===== config.mk =====
export PLATFORM = asap7
export DESIGN_NAME = mem_port_arbiter
export DESIGN_NICKNAME = d
export VERILOG_FILES = /design/src/rtl/mem_arb_pkg.sv /design/src/rtl/mem_arb_watchdog.sv /design/src/rtl/mem_port_arbiter.sv
export SDC_FILE = /design/constraint.sdc
export NUM_CORES = 1
export LEC_CHECK = 0
export BUFFER_PORTS_ARGS = -buffer_cell BUFx4_ASAP7_75t_R
export CORE_MARGIN = 1
export CORE_UTILIZATION = 45
export CORNER = BC
export DETAILED_ROUTE_END_ITERATION = 6
export PLACE_DENSITY = 0.77
export SYNTH_ARGS = -nofsm -noshare
export SYNTH_HDL_FRONTEND = slang
export SYNTH_HIERARCHICAL = 1
export SYNTH_MINIMUM_KEEP_SIZE = 0
export SYNTH_SLANG_ARGS = --single-unit

===== constraint.sdc =====
# times in ps, capacitances in fF
create_clock -name clk_i -period 155 [get_ports clk_i]
set_clock_uncertainty 5 [all_clocks]
set_input_delay 31 -clock clk_i [delete_from_list [all_inputs] [get_ports clk_i]]
set_output_delay 31 -clock clk_i [all_outputs]
set_load 0.5 [all_outputs]

===== src/rtl/mem_arb_pkg.sv =====
// Shared types and helpers for the IF/MEM memory-port arbiter.
// State encodings are fixed 2-bit constants so existing waveform decoders still apply.
package mem_arb_pkg;

    typedef logic [1:0] stateT;
    localparam stateT IDLE   = 2'd0;
    localparam stateT BUSY_I = 2'd1;
    localparam stateT BUSY_D = 2'd2;
    localparam stateT RESP   = 2'd3;

    typedef logic reqIdT;
    localparam reqIdT REQ_I = 1'b0;
    localparam reqIdT REQ_D = 1'b1;

    // Watchdog counter width for a given TIMEOUT.
    function automatic int unsigned toW(input int unsigned timeout);
        return (timeout < 2) ? 1 : $clog2(timeout);
    endfunction

    function automatic stateT busyState(input reqIdT id);
        return (id == REQ_D) ? BUSY_D : BUSY_I;
    endfunction

endpackage


===== src/rtl/mem_arb_watchdog.sv =====
// BUSY-cycle counter for the arbiter; flags expiry once TIMEOUT-1 idle-waiting cycles elapsed.
// Only instantiated when MEM_ARB_TIMEOUT_EN is defined.
module mem_arb_watchdog
    import mem_arb_pkg::*;
#(
    parameter int unsigned TIMEOUT = 64
) (
    input  logic clk,
    input  logic rstN,
    input  logic clear,
    input  logic enable,
    output logic expired
);

    localparam int unsigned TO_W = toW(TIMEOUT);
    localparam logic [TO_W-1:0] LAST = TO_W'(TIMEOUT - 1);

    logic [TO_W-1:0] count;

    always_ff @(posedge clk) begin
        if (!rstN) begin
            count <= '0;
        end else if (clear) begin
            count <= '0;
        end else if (enable) begin
            count <= count + 1'b1;
        end
    end

    assign expired = enable && (count == LAST);

endmodule


===== src/rtl/mem_port_arbiter.sv =====
// Arbitrates one multi-cycle memory port between instruction fetch and data access.
// Optional abort on a stuck memory is enabled with `define MEM_ARB_TIMEOUT_EN.
module mem_port_arbiter
    import mem_arb_pkg::*;
#(
    parameter int unsigned ADDR_W  = 32,
    parameter int unsigned DATA_W  = 32,
    parameter int unsigned TIMEOUT = 64
) (
    input  logic              clk_i,
    input  logic              rst_i,
    input  logic              i_req_i,
    input  logic [ADDR_W-1:0] i_addr_i,
    output logic              i_ack_o,
    output logic [DATA_W-1:0] i_rdata_o,
    input  logic              d_req_i,
    input  logic              d_we_i,
    input  logic [ADDR_W-1:0] d_addr_i,
    input  logic [DATA_W-1:0] d_wdata_i,
    output logic              d_ack_o,
    output logic [DATA_W-1:0] d_rdata_o,
    output logic              stall_o,
    output logic              mem_req_o,
    output logic              mem_we_o,
    output logic [ADDR_W-1:0] mem_addr_o,
    output logic [DATA_W-1:0] mem_wdata_o,
    input  logic              mem_ack_i,
    input  logic [DATA_W-1:0] mem_rdata_i,
    output logic              err_o
);

    if (TIMEOUT < 2) begin : gBadTimeout
        $error("mem_port_arbiter: TIMEOUT must be >= 2");
    end

    stateT state;
    reqIdT grantId;
    logic  busy;
    logic  abort;

    assign grantId = d_req_i ? REQ_D : REQ_I;
    assign busy    = (state == BUSY_I) || (state == BUSY_D);
    assign stall_o = (i_req_i & ~i_ack_o) | (d_req_i & ~d_ack_o);

`ifdef MEM_ARB_TIMEOUT_EN
    logic expired;

    mem_arb_watchdog #(.TIMEOUT(TIMEOUT)) uWatchdog (
        .clk     (clk_i),
        .rstN    (rst_i),
        .clear   (state == IDLE),
        .enable  (busy & ~mem_ack_i),
        .expired (expired)
    );

    // A memory ack in the expiry cycle wins: normal completion, no error.
    assign abort = expired & ~mem_ack_i;

    always_ff @(posedge clk_i) begin
        if (!rst_i) begin
            err_o <= 1'b0;
        end else begin
            err_o <= busy & abort;
        end
    end
`else
    assign abort = 1'b0;
    assign err_o = 1'b0;
`endif

    always_ff @(posedge clk_i) begin
        if (!rst_i) begin
            state       <= IDLE;
            i_ack_o     <= 1'b0;
            d_ack_o     <= 1'b0;
            i_rdata_o   <= '0;
            d_rdata_o   <= '0;
            mem_req_o   <= 1'b0;
            mem_we_o    <= 1'b0;
            mem_addr_o  <= '0;
            mem_wdata_o <= '0;
        end else begin
            i_ack_o <= 1'b0;
            d_ack_o <= 1'b0;
            case (state)
                IDLE: begin
                    if (d_req_i || i_req_i) begin
                        state       <= busyState(grantId);
                        mem_req_o   <= 1'b1;
                        mem_we_o    <= d_req_i & d_we_i;
                        mem_addr_o  <= d_req_i ? d_addr_i : i_addr_i;
                        mem_wdata_o <= d_req_i ? d_wdata_i : '0;
                    end
                end
                BUSY_I, BUSY_D: begin
                    // Ack and rdata are registered on the way into RESP so they appear there together.
                    if (mem_ack_i || abort) begin
                        state     <= RESP;
                        mem_req_o <= 1'b0;
                        if (state == BUSY_I) begin
                            i_ack_o   <= 1'b1;
                            i_rdata_o <= mem_ack_i ? mem_rdata_i : '0;
                        end else begin
                            d_ack_o   <= 1'b1;
                            d_rdata_o <= (mem_ack_i && !mem_we_o) ? mem_rdata_i : '0;
                        end
                    end
                end
                default: state <= IDLE;
            endcase
        end
    end

endmodule

==> results.md, run 1 <==
- Status: finished with violations
- Violated checks: setup timing
- Root Driver: BUFx4
- First-pass GRT wire length: between 3 and 4 mm
- Average footprint of a synthesized cell: around 0.12 um2
- Required @ worst endpoint: approximately 120 ps
- Largest net degree at the start of global routing: 30
- Fill cell count: between 800 and 900
- Peak VDD IR: ~11 mV
- Post-synthesis sequential area ratio: between 40% and 50%
- Flop pwr share: ~34%
- Synth Flop Type: DFFHQNx1
- Hold crit path type: in2reg
- Post-synth top cells: INVx1, DFFHQNx1, OA21x2
- Clock Latency Late Sink: ~61 ps
- Ant diodes: 0
- CTS tree: done
- Clk sink count: about 130
- Final setup violating endpoints: 246
- Die width: 16.22 um
- Top-area cell type share of the netlist area: 42.95%
- Drt first pass iters: 4
- Comb pwr share: between 20% and 30%
- Flops & latches, synth: around 130
- F_max: a little under 6 GHz
- Pwr/cell area: 29,950 nW/um2
- H-Tree Depth: 4
- Gpl congestion: 0.5608
- WL per Instance: 2.049 um
- Via count: between 8,000 and 9,000
- CTS max path bufs: 2
- Crit end category: output pin
- Layout area overhead: 64.63%
- P_leak: 0.1125 uW
- Row count: 52
- Worst setup path startpoint: d_ack_o
- Setup TNS: -1142 ps
- Startpoint type of the worst setup path: flip-flop
- Share of cells above drive strength 1: 65.74%
- Dominant cells by area after synthesis: DFFHQNx1, OA211x2, INVx1
- Hpwl dp: ~1.8 mm
- Syn nets: about 880
- Hold depth: 3
- Chip Height: roughly 16 um
- CTS Buf Count: 17
- Final hold violation count: 0
- Sw frac: approximately 25%
- Synth Instances: about 740
- Initial Util: 45.80%
- DRC violations left: 0
- Initial drt markers: between 150 and 200
- Via density per instance: 6.389
- Vias in the first global route: 8,157
- FF/Latch Area: a little under 40 um2
- Area of the multi-input gates: 39.21 um2
- Total power: roughly 4500 uW
- Hold path start: i_addr_i[13]
- Pint: around 3400 uW
- Max cap viols: 0
- Layout Nets: roughly 1,300
- Cell variety after synth: 22
- Mapped Area: 90.98 um2
- Overflow after GRT: 0
- Worst r2r src: state[0]
- Synth Warn #: 32
- Slew Limit Fails: 0
- Final period utilization: 109.7%
- Die area: 263.0 um2
- Total GRT Usage: a little under an eighth
- Pre-CTS worst setup slack: -11.39 ps
- CP max FO: 2
- Setup WS post-layout: -14.97 ps
- RSZ-0062 raised after global routing: true
- Clk slew on worst S/H paths: ~12 ps
- Worst-margin pin slew: between 40 and 50 ps
- Crit path time final: around 170 ps
- Clock Power Share: a little under two fifths
- Slew HR: 84.69%
- Routed WL: roughly 2.7 mm
- Sw Pwr: about 1100 uW
- Worst r2r path cells: 7
- Post-synth ARST share: 0%
- I/O pin cnt: ~270
- I/O Buffers: approximately 270
- Critical path class: reg2out
- Synth area leader: DFFHQNx1
- Routed Antenna Nets: 0
- Core area: around 200 um2
- WP data arrival: around 130 ps
- Count leader, synth: INVx1
## power groups by stage
| stage | clock, uW | combinational, uW | sequential, uW |
|---|---|---|---|
| after CTS | 1680 | 1180 | 1500 |
| after global placement | 0 | 998 | 1550 |
| after floorplan | 0 | 608 | 1540 |
| after global routing | 1720 | 1350 | 1510 |
| after detailed placement | 0 | 1000 | 1550 |
| final | 1680 | 1300 | 1510 |
## cells by family (layout without fill, tap and decap cells)
| kind of cell | count (synthesis) | count (layout) | synth area share (%) |
|---|---|---|---|
| XOR/XNOR | 1 | 1 | 0.1763 |
| AND/OR/NAND/NOR | 168 | 168 | 17.58 |
| other | 1 | 1 | 0.04808 |
| flip-flops | 134 | 134 | 42.95 |
| buffers and inverters | 235 | 711 | 14.39 |
| AO/OA/AOI/OAI | 202 | 202 | 24.86 |
## cell type report
class / instances / area share (%)
repair buffers: 510 / 36.24
flip-flops and latches: 134 / 26.09
tie cells: 1 / 0.02920
well taps: 104 / 2.025
multi-input cells: 371 / 26.18
inverters: 170 / 5.179
clock buffers: 26 / 3.962
clock inverters: 5 / 0.3018
## registers in the layout, indices dropped and copies added, names as in the netlist
register / cells
d_ack_o: 1
d_rdata_o: 32
i_ack_o: 1
i_rdata_o: 32
mem_addr_o: 32
mem_req_o: 1
mem_wdata_o: 32
mem_we_o: 1
state: 2
## critical path, cell delays in order (launching register included)
cell and delay [ps]:
DFFHQNx1 39, AO22x2 22, BUFx6f 12
## worst paths after layout
check               endpoint  slack, ps
min           mem_addr_o[13]          2
max                  stall_o        -15
max reg2reg     d_rdata_o[1]        -13
min reg2reg  mem_wdata_o[24]         45
## placed cells by master, fill, tap and decap left out
cell type  instances
INVx1            150
BUFx4            135
DFFHQNx1         134
BUFx4f           119
BUFx3            109
BUFx2             79
OA21x2            68
OA211x2           66
AND2x2            61
BUFx6f            61
OAI22x1           33
AND4x1            32
OR4x1             32
AO21x1            32
OR2x2             32
INVx2             18
BUFx10            16
BUFx12f           11
AND2x4             7
INVx3              5
BUFx24             4
OAI21x1            2
BUFx12             2
INVx6              2
AO22x2             1
NAND2x2            1
AND3x4             1
NAND3x2            1
AND3x1             1
XNOR2x2            1
TIELOx1            1
## layer usage
metal	global-route usage, %	vias up	wire (um)
M4	5.707	154	326
M1	-	3356	-
M3	24.13	592	1326
M2	23.77	4338	930
M6	0	0	0
M5	3.847	0	123
M7	0	-	0
## through the flow
step                      instances  area [um2]  utilization (%)  hold slack, ps
after floorplan                 741       91.11                -           39.31
after global placement         1101       121.9            61.37           41.09
after detailed placement       1101       121.9            61.37           41.38
after CTS                      1263       142.3            71.63          0.2297
after global routing           1321       149.8            75.40         0.07352
final                          1321       149.8            75.40           2.361
## timing repair
| item | in CTS | in global routing |
|---|---|---|
| hold endpoints to repair | 65 | 13 |
| hold buffers | 65 | 13 |
| endpoints found under the setup margin | 163 | 263 |
| resized for setup | 176 | 79 |
| pin swaps | 3 | 61 |
| setup buffers | 61 | 30 |
| gates cloned | 5 | 17 |
No activity file was read; power rests on OpenSTA's default activity.
==> inputs of run 2 (changes only) <==
- CTS_CLUSTER_DIAMETER: not set -> 30
- RECOVER_POWER: not set -> 25
==> run 2 against run 1 <==
  * The flow still finishes with violations (setup timing)
  * Wire length is essentially flat
  * Utilization is essentially flat
  * Sequential power is essentially flat
==> results.md, run 2 (same netlist as run 1, synthesis figures left out) <==
- Die width: 16.22 um (unchanged)
- Startpoint type of the worst setup path: flip-flop (unchanged)
- Routed WL: 2.709 mm (was 2.707 mm)
- Initial Util: 45.80% (unchanged)
- Pwr/cell area: 29,950 nW/um2 (about the same)
- Via density per instance: 6.394 (was 6.389)
- Largest net degree at the start of global routing: 30 (unchanged)
- Core area: 198.6 um2 (unchanged)
- Clk slew on worst S/H paths: 12 ps (about the same)
- F_max: 5.882 GHz (was 5.883 GHz)
- Initial drt markers: 159 (was 164)
- M4 wire len: 326 um (unchanged)
- Drt first pass iters: 3 (was 4)
- Pre-CTS worst setup slack: -11.39 ps (unchanged)
- P_leak: 0.1125 uW (about the same)
- Setup WS post-layout: -15.00 ps (was -14.97 ps)
- I/O Buffers: 266 (unchanged)
- Final setup violating endpoints: 247 (was 246)
- Ant diodes: 0 (unchanged)
- Clk sink count: 134 (unchanged)
- Final hold violation count: 0 (unchanged)
- Fill cell count: 873 (was 872)
- DRC violations left: 0 (unchanged)
- Chip Height: 16.22 um (unchanged)
- Gpl congestion: 0.5608 (unchanged)
- Routed Antenna Nets: 0 (unchanged)
- Peak VDD IR: 11.40 mV (was 11.41 mV)
- Via count: 8,446 (was 8,440)
- Most frequent cells in the layout: INVx1, BUFx4, DFFHQNx1 (unchanged)
- Slew Limit Fails: 0 (unchanged)
- RSZ-0062 raised after global routing: true (unchanged)
- Clock Latency Late Sink: 61 ps (about the same)
- Hold crit path type: in2reg (unchanged)
- Total power: 4485 uW (was 4486 uW)
- Required @ worst endpoint: 119 ps (about the same)
- Total GRT Usage: 11.77% (unchanged)
- M3 wire len: 1.327 mm (was 1.326 mm)
- Vias in the first global route: 8,157 (unchanged)
- WL M2: 931 um (was 930 um)
- Crit end category: output pin (unchanged)
- Die area: 263.0 um2 (unchanged)
- H-Tree Depth: 4 (unchanged)
- Crit path time final: 170.0 ps (about the same)
- WP data arrival: 134 ps (about the same)
- Post-Layout Cell Count: 1,321 (unchanged)
- CTS tree: done (unchanged)
- Final period utilization: 109.7% (about the same)
- Layout area overhead: 64.62% (was 64.63%)
- Placed Cells: 1,101 (unchanged)
- First-pass GRT wire length: 3.988 mm (unchanged)
- Share of cells above drive strength 1: 65.74% (unchanged)
- FF/Latch Area: 39.07 um2 (unchanged)
- Fin area: 149.8 um2 (about the same)
- Area of the multi-input gates: 39.21 um2 (unchanged)
- Critical path class: reg2out (unchanged)
- Max cap viols: 0 (unchanged)
- Row count: 52 (unchanged)
- Hpwl dp: 1.764 mm (unchanged)
- Setup TNS: -1286 ps (was -1142 ps)
- CTS Buf Count: 17 (unchanged)
- Slew HR: 84.51% (was 84.69%)
- Worst-margin pin slew: 49.58 ps (was 49.01 ps)
- Dpl cell area: 121.9 um2 (unchanged)
- Overflow after GRT: 0 (unchanged)
- Root Driver: BUFx4 (unchanged)
- Status: finished with violations (unchanged)
- CP max FO: 2 (unchanged)
- CTS max path bufs: 2 (unchanged)
- I/O pin cnt: 268 (unchanged)
- Violated checks: setup timing (unchanged)
- Commonest non-fill, non-tap cell in the layout: INVx1 (unchanged)
- Layout Nets: 1,339 (unchanged)
- WL per Instance: 2.051 um (was 2.049 um)
-- run 2: timing repair --
action / in CTS / in global routing
resized for setup: 176 / 79
pin swaps: 3 / 61
endpoints found under the hold margin: 65 / 13
hold buffers: 65 / 13
gates cloned: 5 / 17
setup endpoints to repair: 163 / 263
setup buffers: 61 / 30
-- run 2: power breakdown --
group / switching, uW / internal (uW)
logic: 492 / 810
clock network: 572 / 1100
registers: 39.7 / 1470
total: 1100 / 3380
-- run 2: through the flow --
step	hold WS, ps	utilization (%)
2_1_floorplan	39.31	-
3_3_place_gp	41.09	61.37
6_report	2.364	75.40
3_5_place_dp	41.38	61.37
5_1_grt	0.07352	75.40
4_1_cts	0.2297	71.63
-- run 2: path summary, 6_finish.rpt --
check | to | slack [ps] | cells after the start | startpoint
worst max-delay path | stall_o | -15 | 2 | d_ack_o
worst min-delay path | mem_addr_o[13] | 2 | 3 | i_addr_i[13]
worst max register to register | d_rdata_o[18] | -15 | 7 | state[0]
worst min register to register | mem_wdata_o[24] | 45 | 2 | mem_wdata_o[24]
-- run 2: critical path, stage by stage (launching register included) --
cell      delay (ps)
DFFHQNx1          39
AO22x2            22
BUFx6f            12
-- run 2: cell type report --
class                      instances  share of cell area [%]
clock buffer                      26                   3.962
clock inverter                     5                  0.3018
inverter                         170                   5.179
multi-input combinational        371                   26.18
sequential                       134                   26.09
tap                              104                   2.025
tie                                1                 0.02921
timing repair buffer             510                   36.23
-- run 2: routing by layer --
| metal | track usage (%) | share of wire [%] | vias up |
|---|---|---|---|
| M2 | 23.77 | 34 | 4341 |
| M5 | 3.847 | 4.5 | 0 |
| M7 | 0 | 0 | - |
| M3 | 24.13 | 49 | 597 |
| M6 | 0 | 0 | 0 |
| M1 | - | - | 3356 |
| M4 | 5.707 | 12 | 152 |
==> inputs of run 3 (changes only) <==
--- a/constraint.sdc
+++ b/constraint.sdc
@@ -4,3 +4,3 @@
 set_input_delay 31 -clock clk_i [delete_from_list [all_inputs] [get_ports clk_i]]
 set_output_delay 31 -clock clk_i [all_outputs]
-set_load 0.5 [all_outputs]
+set_load 5 [all_outputs]
==> run 3 against run 2 <==
  * The flow still finishes with violations (setup timing)
  * Clock power is 5% higher
  * Die area stayed put
  * Sequential cell count stayed put
  * Cell count is 1.1% lower
  * Sequential share of layout area is 0.28 points lower
  * Non-clock buffer count is 14 lower
  * Total power is 6.1% higher
  * Maximum frequency is 2.5% lower
  * Register-to-register slack hardly changed
  * Largest cell class unchanged
==> results.md, run 3 (same netlist as run 1, synthesis figures left out) <==
- Status: finished with violations (unchanged)
- Violated checks: setup timing (unchanged)
- Layout area overhead: 66.46% (was 64.62%)
- H-Tree Depth: 4 (unchanged)
- Routed WL: 2.704 mm (was 2.709 mm)
- Overflow after GRT: 0 (unchanged)
- Crit end category: output pin (unchanged)
- RSZ-0062 raised after global routing: true (unchanged)
- Pwr/cell area: 31,420 nW/um2 (was 29,950 nW/um2)
- Fill cell count: 836 (was 873)
- Most frequent cells in the layout: BUFx6f, BUFx4, DFFHQNx1 (was INVx1, BUFx4, DFFHQNx1)
- Core area: 198.6 um2 (unchanged)
- WL per Instance: 2.069 um (was 2.051 um)
- Initial drt markers: 142 (was 159)
- Row count: 52 (unchanged)
- Vias in the first global route: 7,965 (was 8,157)
- Root Driver: BUFx4 (unchanged)
- Required @ worst endpoint: 119 ps (about the same)
- I/O Buffers: 266 (unchanged)
- Crit path buf inv count: 1 (unchanged)
- Top delay family on crit path: flip-flops (unchanged)
- Final hold violation count: 0 (unchanged)
- WP data arrival: 138 ps (was 134 ps)
- Gpl congestion: 0.5501 (was 0.5608)
- Pre-CTS worst setup slack: -13.70 ps (was -11.39 ps)
- Hold crit path type: in2reg (unchanged)
- CTS tree: done (unchanged)
- Initial Util: 45.80% (unchanged)
- Die width: 16.22 um (unchanged)
- Layout Nets: 1,325 (was 1,339)
- F_max: 5.738 GHz (was 5.882 GHz)
- DRC violations left: 0 (unchanged)
- Clock Latency Late Sink: 61 ps (about the same)
- Via count: 8,384 (was 8,446)
- Commonest non-fill, non-tap cell in the layout: BUFx6f (was INVx1)
- Peak VDD IR: 12.27 mV (was 11.40 mV)
- Drt first pass iters: 4 (was 3)
- Max stage delay on crit path: 39 ps (about the same)
- Clk slew on worst S/H paths: 12 ps (about the same)
- Die area: 263.0 um2 (unchanged)
- Setup WS post-layout: -19.28 ps (was -15.00 ps)
- Post-Layout Cell Count: 1,307 (was 1,321)
- Routed Antenna Nets: 0 (unchanged)
- Critical path class: reg2out (unchanged)
- Final setup violating endpoints: 257 (was 247)
- Ant diodes: 0 (unchanged)
- CP max FO: 2 (unchanged)
- Worst-margin pin slew: 49.48 ps (was 49.58 ps)
- Hpwl dp: 1.742 mm (was 1.764 mm)
- Via density per instance: 6.415 (was 6.394)
- Slew Limit Fails: 0 (unchanged)
- First-pass GRT wire length: 3.972 mm (was 3.988 mm)
- Share of cells above drive strength 1: 68.58% (was 65.74%)
- CTS Buf Count: 17 (unchanged)
- I/O pin cnt: 268 (unchanged)
- Clk sink count: 134 (unchanged)
- Total GRT Usage: 11.80% (was 11.77%)
- Final period utilization: 112.4% (was 109.7%)
- Chip Height: 16.22 um (unchanged)
- CTS max path bufs: 2 (unchanged)
- CP max stage cell: DFFHQNx1 (unchanged)
- Slew HR: 84.54% (was 84.51%)
- Startpoint type of the worst setup path: flip-flop (unchanged)
- P_leak: 0.1170 uW (was 0.1125 uW)
- Crit path time final: 174.3 ps (was 170.0 ps)
- Worst-path cell chain: AO22x2 > BUFx6f (unchanged)
- Max cap viols: 0 (unchanged)
- Placed Cells: 1,097 (was 1,101)
- Largest net degree at the start of global routing: 36 (was 30)
-- run 3: cell types whose count changed in the layout (fill, tap and decap cells not counted), moves of 5 or more --
| cell | previous run | this run |
|---|---|---|
| BUFx4f | 119 | 7 |
| BUFx6f | 61 | 169 |
| INVx2 | 18 | 59 |
| INVx1 | 150 | 110 |
| BUFx3 | 108 | 99 |
| BUFx12f | 11 | 6 |
-- run 3: layout make-up --
cell class              count  area (um2)  area share (%)
repair buffers            496       55.24           36.48
flip-flops and latches    134       39.09           25.81
multi-input cells         371       38.96           25.72
inverters                 170       8.340           5.507
clock buffers              27       6.371           4.207
well taps                 104       3.033           2.003
clock inverters             4      0.3645          0.2407
tie cells                   1     0.04374         0.02888
-- run 3: where the power goes --
part | switching (uW) | internal, uW | total (uW)
registers | 49.0 | 1470 | 1520
clock network | 572 | 1190 | 1760
logic | 648 | 836 | 1480
-- run 3: path summary, 6_finish.rpt --
| check | startpoint | end | slack [ps] | cells past startpoint |
|---|---|---|---|---|
| setup / recovery | i_ack_o | stall_o | -19 | 2 |
| hold / removal | i_addr_i[29] | mem_addr_o[29] | 3 | 3 |
| setup reg to reg | state[1] | mem_wdata_o[26] | -15 | 5 |
| hold reg to reg | mem_wdata_o[6] | mem_wdata_o[6] | 43 | 2 |
-- run 3: repair_timing --
action                     in CTS  in global routing
setup buffers                  52                 40
resized for setup             311                 76
setup endpoints to repair     216                261
hold buffers                   66                 16
hold endpoints to repair       68                 16
pin swaps                      21                 15
cloned                          6                  5
-- run 3: stage by stage --
stage | hold slack, ps | utilization (%) | setup TNS (ps) | instance area, um2 | total power (uW)
after floorplan | 39.31 | - | -292.2 | 91.11 | 2321
after detailed placement | 41.11 | 61.22 | -966.4 | 121.6 | 2711
after CTS | 0.2391 | 73.14 | -1583 | 145.3 | 4673
after global placement | 41.34 | 61.22 | -710.5 | 121.6 | 2707
after global routing | 0.1115 | 76.24 | -2680 | 151.4 | 4855
final | 3.055 | 76.24 | -1591 | 151.4 | 4759
-- run 3: tightest hold or removal path: stages --
cell	delay [ps]
BUFx4	15
AO21x1	13
OA211x2	21
-- run 3: layer usage --
metal | vias to the layer above | track usage (%) | routed length (um)
M7 | - | 0 | 0
M6 | 0 | 0 | 0
M5 | 0 | 4.654 | 155
M4 | 156 | 5.648 | 335
M3 | 611 | 23.00 | 1301
M2 | 4288 | 24.63 | 912
M1 | 3329 | - | -
